`src/rtl/flag_branch_unit_pkg.sv`:
```
// Shared types and constants for the flag/branch unit: condition codes, flag bit positions,
// and the branch offset sign-extension helper.
package flag_branch_unit_pkg;

  typedef enum logic [2:0] {
    COND_NEQ    = 3'b000,
    COND_EQ     = 3'b001,
    COND_GT     = 3'b010,
    COND_LT     = 3'b011,
    COND_GTE    = 3'b100,
    COND_LTE    = 3'b101,
    COND_OVFL   = 3'b110,
    COND_UNCOND = 3'b111
  } br_cond_t;

  // Flag register layout is {zr, neg, ov}.
  localparam int FLAG_Z = 2;
  localparam int FLAG_N = 1;
  localparam int FLAG_V = 0;

  localparam int OFF_W = 9;
  localparam int PC_W  = 16;

  function automatic logic [PC_W-1:0] sext_off(input logic [OFF_W-1:0] off);
    return {{(PC_W-OFF_W){off[OFF_W-1]}}, off};
  endfunction

endpackage

```
`src/rtl/flag_branch_unit_if.sv`:
```
// Bundle between ID/WB/fetch and the flag/branch unit. The unit itself uses the slave modport;
// the stage driving issue, writeback and branch requests uses master.
interface flag_branch_unit_if;
  import flag_branch_unit_pkg::*;

  logic                fw_issue;
  logic                fw_full;
  logic                wb_zen;
  logic                wb_nven;
  logic                wb_zr;
  logic                wb_neg;
  logic                wb_ov;
  logic                br_valid;
  logic                br_ready;
  br_cond_t            br_cond;
  logic [PC_W-1:0]     br_pc1;
  logic [OFF_W-1:0]    br_off;
  logic                res_valid;
  logic                res_taken;
  logic [PC_W-1:0]     res_target;
  logic [2:0]          flags;

  modport master (
    output fw_issue, wb_zen, wb_nven, wb_zr, wb_neg, wb_ov,
           br_valid, br_cond, br_pc1, br_off,
    input  fw_full, br_ready, res_valid, res_taken, res_target, flags
  );

  modport slave (
    input  fw_issue, wb_zen, wb_nven, wb_zr, wb_neg, wb_ov,
           br_valid, br_cond, br_pc1, br_off,
    output fw_full, br_ready, res_valid, res_taken, res_target, flags
  );

endinterface

```
`src/rtl/flag_branch_unit_branch_cond_eval.sv`:
```
// Pure combinational branch condition evaluator: condition code x {zr,neg,ov} -> taken.
// Kept stateless so an ID-stage predictor can reuse it.
module branch_cond_eval
  import flag_branch_unit_pkg::*;
(
  input  br_cond_t   cond_i,
  input  logic [2:0] flags_i,
  output logic       taken_o
);

  logic z, n, v;

  assign z = flags_i[FLAG_Z];
  assign n = flags_i[FLAG_N];
  assign v = flags_i[FLAG_V];

  always_comb begin
    taken_o = 1'b0;
    case (cond_i)
      COND_NEQ:    taken_o = ~z;
      COND_EQ:     taken_o = z;
      COND_GT:     taken_o = ~z & ~n;
      COND_LT:     taken_o = n;
      COND_GTE:    taken_o = z | ~n;
      COND_LTE:    taken_o = n | z;
      COND_OVFL:   taken_o = v;
      COND_UNCOND: taken_o = 1'b1;
      default:     taken_o = 1'b0;
    endcase
  end

endmodule

```
`src/rtl/flag_branch_unit.sv`:
```
// Flag register, in-flight flag-writer counter and registered branch resolution.
// Optional build macro FLAG_FWD_EN: resolve a branch in the same cycle as the last pending flag write.
module flag_branch_unit
  import flag_branch_unit_pkg::*;
#(
  parameter int MAX_PEND = 3,
  parameter int CNT_W    = 2
) (
  input logic               clk,
  input logic               rst_n,
  flag_branch_unit_if.slave fb
);

  logic [2:0]       flags_q, flags_d;
  logic [CNT_W-1:0] pend_q, pend_d;
  logic             res_valid_q, res_valid_d;
  logic             res_taken_q, res_taken_d;
  logic [PC_W-1:0]  res_target_q, res_target_d;

  logic             wb_wr;
  logic             fw_full;
  logic             cnt_inc;
  logic             br_ready;
  logic             accept;
  logic [2:0]       eval_flags;
  logic             cond_taken;
  logic [PC_W-1:0]  tgt_sum;

  assign wb_wr   = fb.wb_zen | fb.wb_nven;
  assign fw_full = (pend_q == CNT_W'(MAX_PEND));
  assign cnt_inc = fb.fw_issue & ~fw_full;

  always_comb begin
    flags_d = flags_q;
    if (fb.wb_zen) flags_d[FLAG_Z] = fb.wb_zr;
    if (fb.wb_nven) begin
      flags_d[FLAG_N] = fb.wb_neg;
      flags_d[FLAG_V] = fb.wb_ov;
    end
  end

  // A writeback with nothing pending is a protocol error; saturate at zero instead of wrapping.
  always_comb begin
    pend_d = pend_q;
    if (cnt_inc && !wb_wr)
      pend_d = pend_q + CNT_W'(1);
    else if (!cnt_inc && wb_wr && (pend_q != '0))
      pend_d = pend_q - CNT_W'(1);
  end

`ifdef FLAG_FWD_EN
  // flags_d is exactly the register merged with this cycle's WB write.
  assign eval_flags = flags_d;
  assign br_ready   = (pend_q == '0) || (fb.br_cond == COND_UNCOND) ||
                      ((pend_q == CNT_W'(1)) && wb_wr);
`else
  assign eval_flags = flags_q;
  assign br_ready   = (pend_q == '0) || (fb.br_cond == COND_UNCOND);
`endif

  assign accept  = fb.br_valid & br_ready;
  assign tgt_sum = fb.br_pc1 + sext_off(fb.br_off);

  branch_cond_eval u_cond_eval (
    .cond_i  (fb.br_cond),
    .flags_i (eval_flags),
    .taken_o (cond_taken)
  );

  always_comb begin
    res_valid_d  = accept;
    res_taken_d  = res_taken_q;
    res_target_d = res_target_q;
    if (accept) begin
      res_taken_d  = cond_taken;
      res_target_d = cond_taken ? tgt_sum : fb.br_pc1;
    end
  end

  always_ff @(posedge clk or negedge rst_n) begin
    if (!rst_n) begin
      flags_q      <= 3'b000;
      pend_q       <= '0;
      res_valid_q  <= 1'b0;
      res_taken_q  <= 1'b0;
      res_target_q <= '0;
    end else begin
      flags_q      <= flags_d;
      pend_q       <= pend_d;
      res_valid_q  <= res_valid_d;
      res_taken_q  <= res_taken_d;
      res_target_q <= res_target_d;
    end
  end

  assign fb.fw_full    = fw_full;
  assign fb.br_ready   = br_ready;
  assign fb.res_valid  = res_valid_q;
  assign fb.res_taken  = res_taken_q;
  assign fb.res_target = res_target_q;
  assign fb.flags      = flags_q;

endmodule

```
`src/flat_wrapper.sv`:
```
// flat-port wrapper written by rule: the top's interface ports become plain ports
module flag_branch_unit_flat import flag_branch_unit_pkg::*;
#(
  parameter int MAX_PEND = 3,
  parameter int CNT_W    = 2
)
  (clk, rst_n, fb_fw_issue, fb_wb_zen, fb_wb_nven, fb_wb_zr, fb_wb_neg, fb_wb_ov, fb_br_valid, fb_br_cond, fb_br_pc1, fb_br_off, fb_fw_full, fb_br_ready, fb_res_valid, fb_res_taken, fb_res_target, fb_flags);
  flag_branch_unit_if fb_i ();
  input logic clk;
  input logic rst_n;
  input wire logic [$bits(fb_i.fw_issue)-1:0] fb_fw_issue;
  input wire logic [$bits(fb_i.wb_zen)-1:0] fb_wb_zen;
  input wire logic [$bits(fb_i.wb_nven)-1:0] fb_wb_nven;
  input wire logic [$bits(fb_i.wb_zr)-1:0] fb_wb_zr;
  input wire logic [$bits(fb_i.wb_neg)-1:0] fb_wb_neg;
  input wire logic [$bits(fb_i.wb_ov)-1:0] fb_wb_ov;
  input wire logic [$bits(fb_i.br_valid)-1:0] fb_br_valid;
  input wire logic [$bits(fb_i.br_cond)-1:0] fb_br_cond;
  input wire logic [$bits(fb_i.br_pc1)-1:0] fb_br_pc1;
  input wire logic [$bits(fb_i.br_off)-1:0] fb_br_off;
  output wire logic [$bits(fb_i.fw_full)-1:0] fb_fw_full;
  output wire logic [$bits(fb_i.br_ready)-1:0] fb_br_ready;
  output wire logic [$bits(fb_i.res_valid)-1:0] fb_res_valid;
  output wire logic [$bits(fb_i.res_taken)-1:0] fb_res_taken;
  output wire logic [$bits(fb_i.res_target)-1:0] fb_res_target;
  output wire logic [$bits(fb_i.flags)-1:0] fb_flags;
  assign fb_i.fw_issue = fb_fw_issue;
  assign fb_i.wb_zen = fb_wb_zen;
  assign fb_i.wb_nven = fb_wb_nven;
  assign fb_i.wb_zr = fb_wb_zr;
  assign fb_i.wb_neg = fb_wb_neg;
  assign fb_i.wb_ov = fb_wb_ov;
  assign fb_i.br_valid = fb_br_valid;
  assign fb_i.br_cond = fb_br_cond;
  assign fb_i.br_pc1 = fb_br_pc1;
  assign fb_i.br_off = fb_br_off;
  assign fb_fw_full = fb_i.fw_full;
  assign fb_br_ready = fb_i.br_ready;
  assign fb_res_valid = fb_i.res_valid;
  assign fb_res_taken = fb_i.res_taken;
  assign fb_res_target = fb_i.res_target;
  assign fb_flags = fb_i.flags;
  flag_branch_unit #(.MAX_PEND(MAX_PEND), .CNT_W(CNT_W)) u_core (.clk(clk), .rst_n(rst_n), .fb(fb_i));
endmodule
```
`config.mk`:
```
export PLATFORM = asap7
export DESIGN_NAME = flag_branch_unit_flat
export DESIGN_NICKNAME = d
export VERILOG_FILES = /design/src/rtl/flag_branch_unit_pkg.sv /design/src/rtl/flag_branch_unit_if.sv /design/src/rtl/flag_branch_unit_branch_cond_eval.sv /design/src/rtl/flag_branch_unit.sv /design/src/flat_wrapper.sv
export SDC_FILE = /design/constraint.sdc
export NUM_CORES = 1
export LEC_CHECK = 0
export BUFFER_PORTS_ARGS = -buffer_cell BUFx4_ASAP7_75t_R
export CORE_MARGIN = 1.2
export CORE_UTILIZATION = 56
export CORNER = BC
export DETAILED_ROUTE_END_ITERATION = 7
export PLACE_DENSITY = 0.86
export SLEW_MARGIN = 20
export SYNTH_ARGS = -nofsm -noshare
export SYNTH_HDL_FRONTEND = slang
export SYNTH_SLANG_ARGS = --single-unit
```
`constraint.sdc`:
```
# times in ps, capacitances in fF
create_clock -name clk -period 222 [get_ports clk]
set_input_delay 0 -clock clk [delete_from_list [all_inputs] [get_ports clk]]
set_output_delay 0 -clock clk [all_outputs]
set_load 0.5 [all_outputs]
```
==> results of run 1 <==
==> layer usage <==
metal | track usage, % | wire length (µm) | share of wire [%] | up-vias
M4 | 2.056 | 75 | 11 | 35
M1 | - | - | - | 1104
M5 | 3.521 | 36 | 5.1 | 0
M7 | 0 | 0 | 0 | -
M3 | 18.34 | 354 | 50 | 180
M6 | 0 | 0 | 0 | 0
M2 | 18.50 | 236 | 34 | 1431
==> metrics by stage <==
| stage | std cells | instance area, µm² | utilization [%] | total power [mW] |
|---|---|---|---|---|
| final | 430 | 44.54 | 76.84 | 0.9351 |
| after global routing | 430 | 44.54 | 76.84 | 0.9716 |
| after CTS | 427 | 44.22 | 76.28 | 0.9317 |
| after detailed placement | 390 | 41.52 | 71.63 | 0.8496 |
| after global placement | 390 | 41.52 | 71.63 | 0.8404 |
| after floorplan | 280 | 34.28 | - | 0.6499 |
==> worst max path at each step <==
stage	from	endpoint
floorplan	u_core.fb.flags[1]	u_core.fb.res_target[15]
global placement	u_core.fb.flags[1]	u_core.fb.res_target[3]
detailed placement	u_core.fb.flags[1]	u_core.fb.res_target[3]
CTS	u_core.fb.flags[1]	u_core.fb.res_target[3]
global route	u_core.fb.flags[1]	u_core.fb.res_target[10]
finish	u_core.fb.flags[1]	u_core.fb.res_target[13]
==> logic make-up (layout without fill, tap and decap cells) <==
| kind of cell | Yosys count | after routing | synth area share [%] |
|---|---|---|---|
| DFF | 23 | 23 | 26.17 |
| buffers and inverters | 45 | 139 | 7.746 |
| AOI/OAI and AO/OA | 79 | 79 | 29.45 |
| other | 1 | 23 | 0.1313 |
| adders and majority gates | 4 | 4 | 1.794 |
| and+or+nand+nor | 84 | 84 | 24.07 |
| xor gates and xnor gates | 22 | 22 | 10.63 |
==> power by group through the flow <==
stage               clock network [mW]  logic [mW]  registers [mW]
CTS                             0.0732       0.566           0.292
floorplan                            0       0.353           0.297
detailed placement                   0       0.552           0.297
global route                    0.0782       0.598           0.296
finish                          0.0736       0.570           0.292
global placement                     0       0.545           0.296
==> tightest hold or removal path, stage by stage <==
cell and delay [ps]:
BUFx4_ASAP7_75t_R 18, XNOR2x2_ASAP7_75t_R 19, OA21x2_ASAP7_75t_R 16
==> cell type report <==
class | instances | area share (%)
Clock buffer | 4 | 0.6547
Sequential cell | 23 | 19.57
Tie cell | 23 | 2.259
Multi-Input combinational cell | 189 | 49.33
Inverter | 32 | 3.306
Tap cell | 56 | 3.666
Timing Repair Buffer | 103 | 21.21
==> state kept, by name, summed over array words and instances (netlist names) <==
signal	count
u_core.fb.res_valid	1
u_core.fb.res_target	16
u_core.pend_q	2
u_core.fb.res_taken	1
u_core.fb.flags	3
==> cell usage in the layout (no fill, tap or decap), types with 4 or more instances in the layout <==
cell                     synthesis  routed
NAND2x1_ASAP7_75t_R             16      16
OA21x2_ASAP7_75t_R              13      13
AND4x1_ASAP7_75t_R               4       4
AO21x1_ASAP7_75t_R              23      23
AND3x1_ASAP7_75t_R               9       9
DFFASRHQNx1_ASAP7_75t_R         23      23
OR2x2_ASAP7_75t_R                4       4
TIEHIx1_ASAP7_75t_R              1      23
NOR3x1_ASAP7_75t_R               4       4
BUFx2_ASAP7_75t_R                8      37
BUFx4_ASAP7_75t_R                0      59
NOR2x1_ASAP7_75t_R              12      12
XOR2x2_ASAP7_75t_R               7       7
AND2x2_ASAP7_75t_R              15      15
INVx1_ASAP7_75t_R               28      28
OA31x2_ASAP7_75t_R               4       4
OR3x1_ASAP7_75t_R                9       9
OA211x2_ASAP7_75t_R              5       5
OAI21x1_ASAP7_75t_R              6       6
BUFx3_ASAP7_75t_R                3      10
XNOR2x2_ASAP7_75t_R             14      14
AOI21x1_ASAP7_75t_R              8       8
OR4x1_ASAP7_75t_R                6       6
AOI211x1_ASAP7_75t_R             5       5
==> timing repair <==
item / in CTS / in global routing
endpoints found under the hold margin: 42 / 0
setup endpoints to repair: 0 / 3
setup buffers: 0 / 3
hold buffers: 33 / 0
==> synthesized netlist by cell type, types with 8 or more instances <==
cell	count
BUFx2_ASAP7_75t_R	8
NOR2x1_ASAP7_75t_R	12
NAND2x1_ASAP7_75t_R	16
AO21x1_ASAP7_75t_R	23
XNOR2x2_ASAP7_75t_R	14
DFFASRHQNx1_ASAP7_75t_R	23
INVx1_ASAP7_75t_R	28
AND3x1_ASAP7_75t_R	9
OR3x1_ASAP7_75t_R	9
OA21x2_ASAP7_75t_R	13
AOI21x1_ASAP7_75t_R	8
AND2x2_ASAP7_75t_R	15
==> out/qor.log, run 1 <==
[hold_path] worst hold path class input port to register
[setup_path] highest fanout seen on the critical path 6
[hold_path] destination of the worst hold path u_core.fb.res_target[7]
[sta] Worst Max-Slew Pin Slew 75.45 ps
[sta] skew final 2.908 ps
[routing] antenna-violating nets left 0
[power_and_ir_drop] share of power burned in registers 31.2%
[power_and_ir_drop] Max rail drop VDD 0.005490 V
[clock_tree] clock transition at the register clock pins on the worst setup and hold paths after CTS 30 ps
[placed_design] worst-case setup slack after placement 2.940 ps
[setup_path] Startpoint Class register
[sta] clock period minus worst slack 216.5 ps
[floorplan] Top Ports 60
[power_and_ir_drop] switch share 33.58%
[setup_path] worst setup path category register to register
[yosys] post-synthesis cell type with the largest combined area DFFASRHQNx1_ASAP7_75t_R
[power_and_ir_drop] P_sw 0.3140 mW
[sta] final setup violation count 0
[hold_path] worst min-delay path startpoint fb_br_pc1[7]
[sta] Max Fclk 4620 MHz
[routing] total routed wirelength 703 µm
[sta] crit share post-route 97.50%
[layout] area growth from synthesis to layout 33.70%
[layout] combined area of the multi-input logic cells 21.97 µm²
[power_and_ir_drop] Clock power frac 7.9%
[setup_path] Stages on worst setup path 8
[setup_path] required time at the worst-slack endpoint 256 ps
[layout] proportion of layout cells with a drive suffix above 1 49.47%
[setup_path] Arr. time, crit path 250 ps
[power_and_ir_drop] Power per Cell Area 20990 nW/µm²
[yosys] share of the synthesized area in the top cell type 26.17%
[sta] max-slew violation count 0
[yosys] total number of yosys warnings 1
[routing] via-per-instance ratio 6.395
[yosys] register bit count reported by yosys 23
[grt] wire length of the first global-routing pass 1167 µm
[clock_tree] number of H-tree branching levels 1
[placed_design] weighted congestion reported at the end of routability-driven placement 0.5394
[yosys] cell count after synthesis 258
[yosys] sequential-to-total area share from yosys stat 26.17%
[yosys] number of distinct library cells after synthesis 42
[yosys] most used flip-flop cell after synthesis DFFASRHQNx1_ASAP7_75t_R
[power_and_ir_drop] internal power 0.6210 mW
[layout] Storage cell area 8.719 µm²
[clock_tree] buffer type at the clock tree root BUFx2_ASAP7_75t_R
[flow_run] number of max-cap violations 0
[setup_path] crit path max-delay cell type DFFASRHQNx1_ASAP7_75t_R
[clock_tree] deepest clock path buffer count 2
[setup_path] chain of cells forming the critical path NAND2x1 -> OA33x2 -> OA21x2 -> OAI21x1 -> BUFx6f -> OR3x1 -> AO21x1 -> OA211x2
[floorplan] initial core utilization 57.47%
[setup_path] CP max stage delay 62 ps
[setup_path] element type at the critical path end register
[grt] Congestion Overflow GR 0
[routing] routed length per instance 1.635 µm
[grt] number of global-route vias before repair 2624
[grt] GRT Total Usage 8.757%
[floorplan] die footprint 102.3 µm²
[setup_path] Bufs and invs on worst path 1
[clock_tree] number of buffers created by CTS 3
[setup_path] launch instance of the worst register-to-register path u_core.fb.flags[1]
[grt] largest net degree at the start of global routing 24
[setup_path] capture point of the worst reg-to-reg path u_core.fb.res_target[13]
[setup_path] Top Family by Delay on Critical Path compound AO/OA/AOI/OAI gates
[power_and_ir_drop] proportion of power drawn by combinational gates 60.9%
[layout] fillers 289
[layout] fin nets 413
[routing] number of iterations in the first detailed-routing pass 4
[routing] initial drt markers 38
[yosys] most area-consuming cells after synthesis DFFASRHQNx1_ASAP7_75t_R, XNOR2x2_ASAP7_75t_R, AO21x1_ASAP7_75t_R
[clock_tree] TritonCTS clock tree done
[routing] DRC violation count after routing 0
[power_and_ir_drop] reported leakage power 25.16 nW
[routing] total vias in the final route 2750
[sta] TNS Setup 0 ps
[sta] final-layout worst hold slack 1.795 ps
[setup_path] logic depth of the worst register-to-register path 8
[floorplan] area of the core 57.97 µm²
[floorplan] number of core rows 28
[yosys] Mapped Avg Cell Area 0.1291 µm²
[clock_tree] post-cts resize count 0
[clock_tree] clock latency of the later-clocked register in the worst-skew pair 36 ps
[floorplan] Chip Height 10.11 µm
[outcome] result of the run finished, final reports clean
[floorplan] die boundary width 10.11 µm
[yosys] share of synthesized registers carrying an async set or reset 100.0%
[sta] setup repair after global routing missed its margin no
[sta] Slew headroom 76.42%
[placed_design] count of input and output buffers 59
[setup_path] worst-case register-to-register setup slack 6 ps
[sta] Hold Vio Cnt, Final 0
[yosys] Syn Std Cell Area 33.32 µm²
[hold_path] number of instances on the worst hold path 3
[layout] final antenna diode count 0
[sta] setup slack after layout 5.543 ps
[clock_tree] Sinks on Clock Net 23
[placed_design] detailed placement HPWL 547.1 µm
No activity file was read; power rests on OpenSTA's default activity.
==> run 2: changes to the inputs <==
--- a/config.mk
+++ b/config.mk
@@ -6,11 +6,14 @@
 export NUM_CORES = 1
 export LEC_CHECK = 0
 export BUFFER_PORTS_ARGS = -buffer_cell BUFx4_ASAP7_75t_R
+export CELL_PAD_IN_SITES_DETAIL_PLACEMENT = 1
+export CELL_PAD_IN_SITES_GLOBAL_PLACEMENT = 2
 export CORE_MARGIN = 1.2
-export CORE_UTILIZATION = 56
+export CORE_UTILIZATION = 36
 export CORNER = BC
+export CTS_BUF_LIST = BUFx2_ASAP7_75t_R
 export DETAILED_ROUTE_END_ITERATION = 7
-export PLACE_DENSITY = 0.86
+export PLACE_DENSITY = 0.87
 export SLEW_MARGIN = 20
 export SYNTH_ARGS = -nofsm -noshare
 export SYNTH_HDL_FRONTEND = slang
==> run 2 against run 1 <==
Compared with the run above:
- wire length up 6.0%
- flip-flop and latch count unchanged
- first-iteration DRC count down 7.9%
- via count down 1.1%
- total power down 0.26%
- final area up 1.1%
- clock power up 1%
- utilization down 27 points
==> out/qor.log, run 2 (synthesis results as in run 1) <==
[power_and_ir_drop] reported leakage power 25.24 nW [was 25.16 nW]
[sta] setup repair after global routing missed its margin no [unchanged]
[power_and_ir_drop] Max rail drop VDD 0.004916 V [was 0.005490 V]
[routing] antenna-violating nets left 0 [unchanged]
[flow_run] number of max-cap violations 0 [unchanged]
[power_and_ir_drop] internal power 0.6174 mW [was 0.6210 mW]
[sta] Hold Vio Cnt, Final 0 [unchanged]
[clock_tree] number of buffers created by CTS 3 [unchanged]
[placed_design] detailed placement HPWL 601.1 µm [was 547.1 µm]
[sta] clock period minus worst slack 209.4 ps [was 216.5 ps]
[floorplan] Chip Height 12.02 µm [was 10.11 µm]
[sta] Slew headroom 75.76% [was 76.42%]
[grt] GRT Total Usage 6.339% [was 8.757%]
[layout] commonest non-fill, non-tap cell in the layout BUFx4_ASAP7_75t_R [unchanged]
[grt] number of global-route vias before repair 2709 [was 2624]
[setup_path] Startpoint Class register [unchanged]
[setup_path] cell with the most instances on the worst path OA21x2_ASAP7_75t_R
[setup_path] required time at the worst-slack endpoint 247 ps [was 256 ps]
[routing] via-per-instance ratio 6.115 [was 6.395]
[floorplan] Top Ports 60 [unchanged]
[clock_tree] deepest clock path buffer count 2 [unchanged]
[routing] initial drt markers 35 [was 38]
[outcome] result of the run finished, final reports clean [unchanged]
[floorplan] area of the core 90.32 µm² [was 57.97 µm²]
[layout] fillers 671 [was 289]
[placed_design] count of input and output buffers 59 [unchanged]
[floorplan] die footprint 144.5 µm² [was 102.3 µm²]
[power_and_ir_drop] Clock power frac 8.0% [was 7.9%]
[setup_path] Arr. time, crit path 234 ps [was 250 ps]
[sta] TNS Setup 0 ps [unchanged]
[clock_tree] clock transition at the register clock pins on the worst setup and hold paths after CTS 32 ps [was 30 ps]
[routing] routed length per instance 1.674 µm [was 1.635 µm]
[power_and_ir_drop] share of power burned in registers 31.3% [was 31.2%]
[clock_tree] buffer type at the clock tree root BUFx2_ASAP7_75t_R [unchanged]
[clock_tree] clock latency of the later-clocked register in the worst-skew pair 37 ps [was 36 ps]
[layout] flip-flop count of the largest register, all copies and words added 16 [unchanged]
[grt] wire length of the first global-routing pass 1244 µm [was 1167 µm]
[sta] skew final 2.941 ps [was 2.908 ps]
[hold_path] worst hold path class input port to register [unchanged]
[layout] proportion of layout cells with a drive suffix above 1 49.60% [was 49.47%]
[placed_design] weighted congestion reported at the end of routability-driven placement 0.5232 [was 0.5394]
[sta] max-slew violation count 0 [unchanged]
[setup_path] worst setup path category register to register [unchanged]
[floorplan] number of core rows 35 [was 28]
[layout] final antenna diode count 0 [unchanged]
[sta] Max Fclk 4777 MHz [was 4620 MHz]
[layout] final non-filler cell area 45.02 µm² [was 44.54 µm²]
[layout] most frequent cells in the layout BUFx4_ASAP7_75t_R, BUFx2_ASAP7_75t_R, INVx1_ASAP7_75t_R [unchanged]
[setup_path] worst-case register-to-register setup slack 13 ps [was 6 ps]
[setup_path] crit path max-delay cell type DFFASRHQNx1_ASAP7_75t_R [unchanged]
[setup_path] Bufs and invs on worst path 0 [was 1]
[clock_tree] TritonCTS clock tree done [unchanged]
[sta] crit share post-route 94.30% [was 97.50%]
[layout] fin nets 414 [was 413]
[setup_path] Top Family by Delay on Critical Path compound AO/OA/AOI/OAI gates [unchanged]
[routing] DRC violation count after routing 0 [unchanged]
[sta] Worst Max-Slew Pin Slew 77.57 ps [was 75.45 ps]
[setup_path] element type at the critical path end register [unchanged]
[placed_design] total placed instance area 41.82 µm² [was 41.52 µm²]
[power_and_ir_drop] switch share 33.80% [was 33.58%]
[routing] total vias in the final route 2721 [was 2750]
[routing] number of iterations in the first detailed-routing pass 3 [was 4]
[setup_path] chain of cells forming the critical path NAND2x1 -> OA33x2 -> OA21x2 -> OA21x2 -> AND4x1 -> OR3x1 -> AO31x2 [was NAND2x1 -> OA33x2 -> OA21x2 -> OAI21x1 -> BUFx6f -> OR3x1 -> AO21x1 -> OA211x2]
[floorplan] die boundary width 12.02 µm [was 10.11 µm]
[setup_path] highest fanout seen on the critical path 6 [unchanged]
[clock_tree] Sinks on Clock Net 23 [unchanged]
[sta] final setup violation count 0 [unchanged]
[layout] area growth from synthesis to layout 35.14% [was 33.70%]
[clock_tree] number of H-tree branching levels 1 [unchanged]
[routing] total routed wirelength 745 µm [was 703 µm]
[power_and_ir_drop] proportion of power drawn by combinational gates 60.7% [was 60.9%]
[setup_path] CP max stage delay 61 ps [was 62 ps]
[power_and_ir_drop] Power per Cell Area 20720 nW/µm² [was 20990 nW/µm²]
[floorplan] initial core utilization 36.88% [was 57.47%]
[grt] largest net degree at the start of global routing 24 [unchanged]
[power_and_ir_drop] P_sw 0.3152 mW [was 0.3140 mW]
[grt] Congestion Overflow GR 0 [unchanged]
==> run 2: changes by cell type in the layout (fill, tap and decap cells not counted), sizes merged <==
cell | before | now
INV | 32 | 33
==> run 2: final timing paths <==
check | start | to | cells past startpoint
worst max register to register | u_core.fb.flags[1] | u_core.fb.res_target[15] | 7
max in group asynchronous | rst_n | u_core.fb.res_target[5] | 4
worst min-delay path | fb_br_pc1[14] | u_core.fb.res_target[14] | 5
worst min register to register | u_core.fb.res_target[1] | u_core.fb.res_target[1] | 1
worst max-delay path | u_core.fb.flags[1] | u_core.fb.res_target[15] | 7
min in group asynchronous | rst_n | u_core.fb.res_target[13] | 4
==> run 2: timing repair <==
action / CTS / global route
hold buffers: 34 / 1
resized for setup: 0 / 0
setup endpoints to repair: 0 / 7
setup buffers: 0 / 4
endpoints found under the hold margin: 42 / 1
==> run 2: final cells by class <==
type                            count  area (µm²)  area share [%]
Timing Repair Buffer              104       9.506           21.11
Clock buffer                        3      0.2187          0.4858
Tap cell                           70       2.041           4.534
Inverter                           32       1.473           3.271
Clock inverter                      1     0.08748          0.1943
Sequential cell                    23       8.719           19.37
Multi-Input combinational cell    189       21.97           48.80
Tie cell                           23       1.006           2.234
==> run 2: worst reg2reg max path: cells and delay by family (launching register included) <==
family,cells,stage delay [ps]
AO/OA/AOI/OAI,4,77
flip-flops,1,61
AND/OR/NAND/NOR,3,59
==> run 2: power groups by stage <==
| stage | clock network (mW) | logic, mW | registers [mW] |
|---|---|---|---|
| 2_1_floorplan | 0 | 0.353 | 0.297 |
| 4_1_cts | 0.0756 | 0.568 | 0.293 |
| 3_5_place_dp | 0 | 0.554 | 0.298 |
| 6_report | 0.0745 | 0.567 | 0.292 |
| 5_1_grt | 0.0806 | 0.596 | 0.296 |
| 3_3_place_gp | 0 | 0.549 | 0.297 |
==> run 2: layer usage <==
metal,global-route usage (%),vias to the layer above,wire length [µm]
M2,14.07,1474,301
M1,-,1106,-
M7,0,-,0
M3,13.24,113,371
M6,0,0,0
M5,2.314,0,33
M4,1.028,28,39
==> run 2: per-stage QoR <==
stage          utilization (%)  setup WS (ps)  hold slack [ps]  cells  power [mW]
5_1_grt                  49.85          2.567           0.2283    445      0.9728
4_1_cts                  49.38          3.298           0.2354    440      0.9362
6_report                 49.85          12.65            1.877    445      0.9327
2_1_floorplan                -          10.37           -16.90    280      0.6499
3_5_place_dp             46.30          7.550            7.634    402      0.8513
3_3_place_gp             46.30          10.84            7.774    402      0.8460
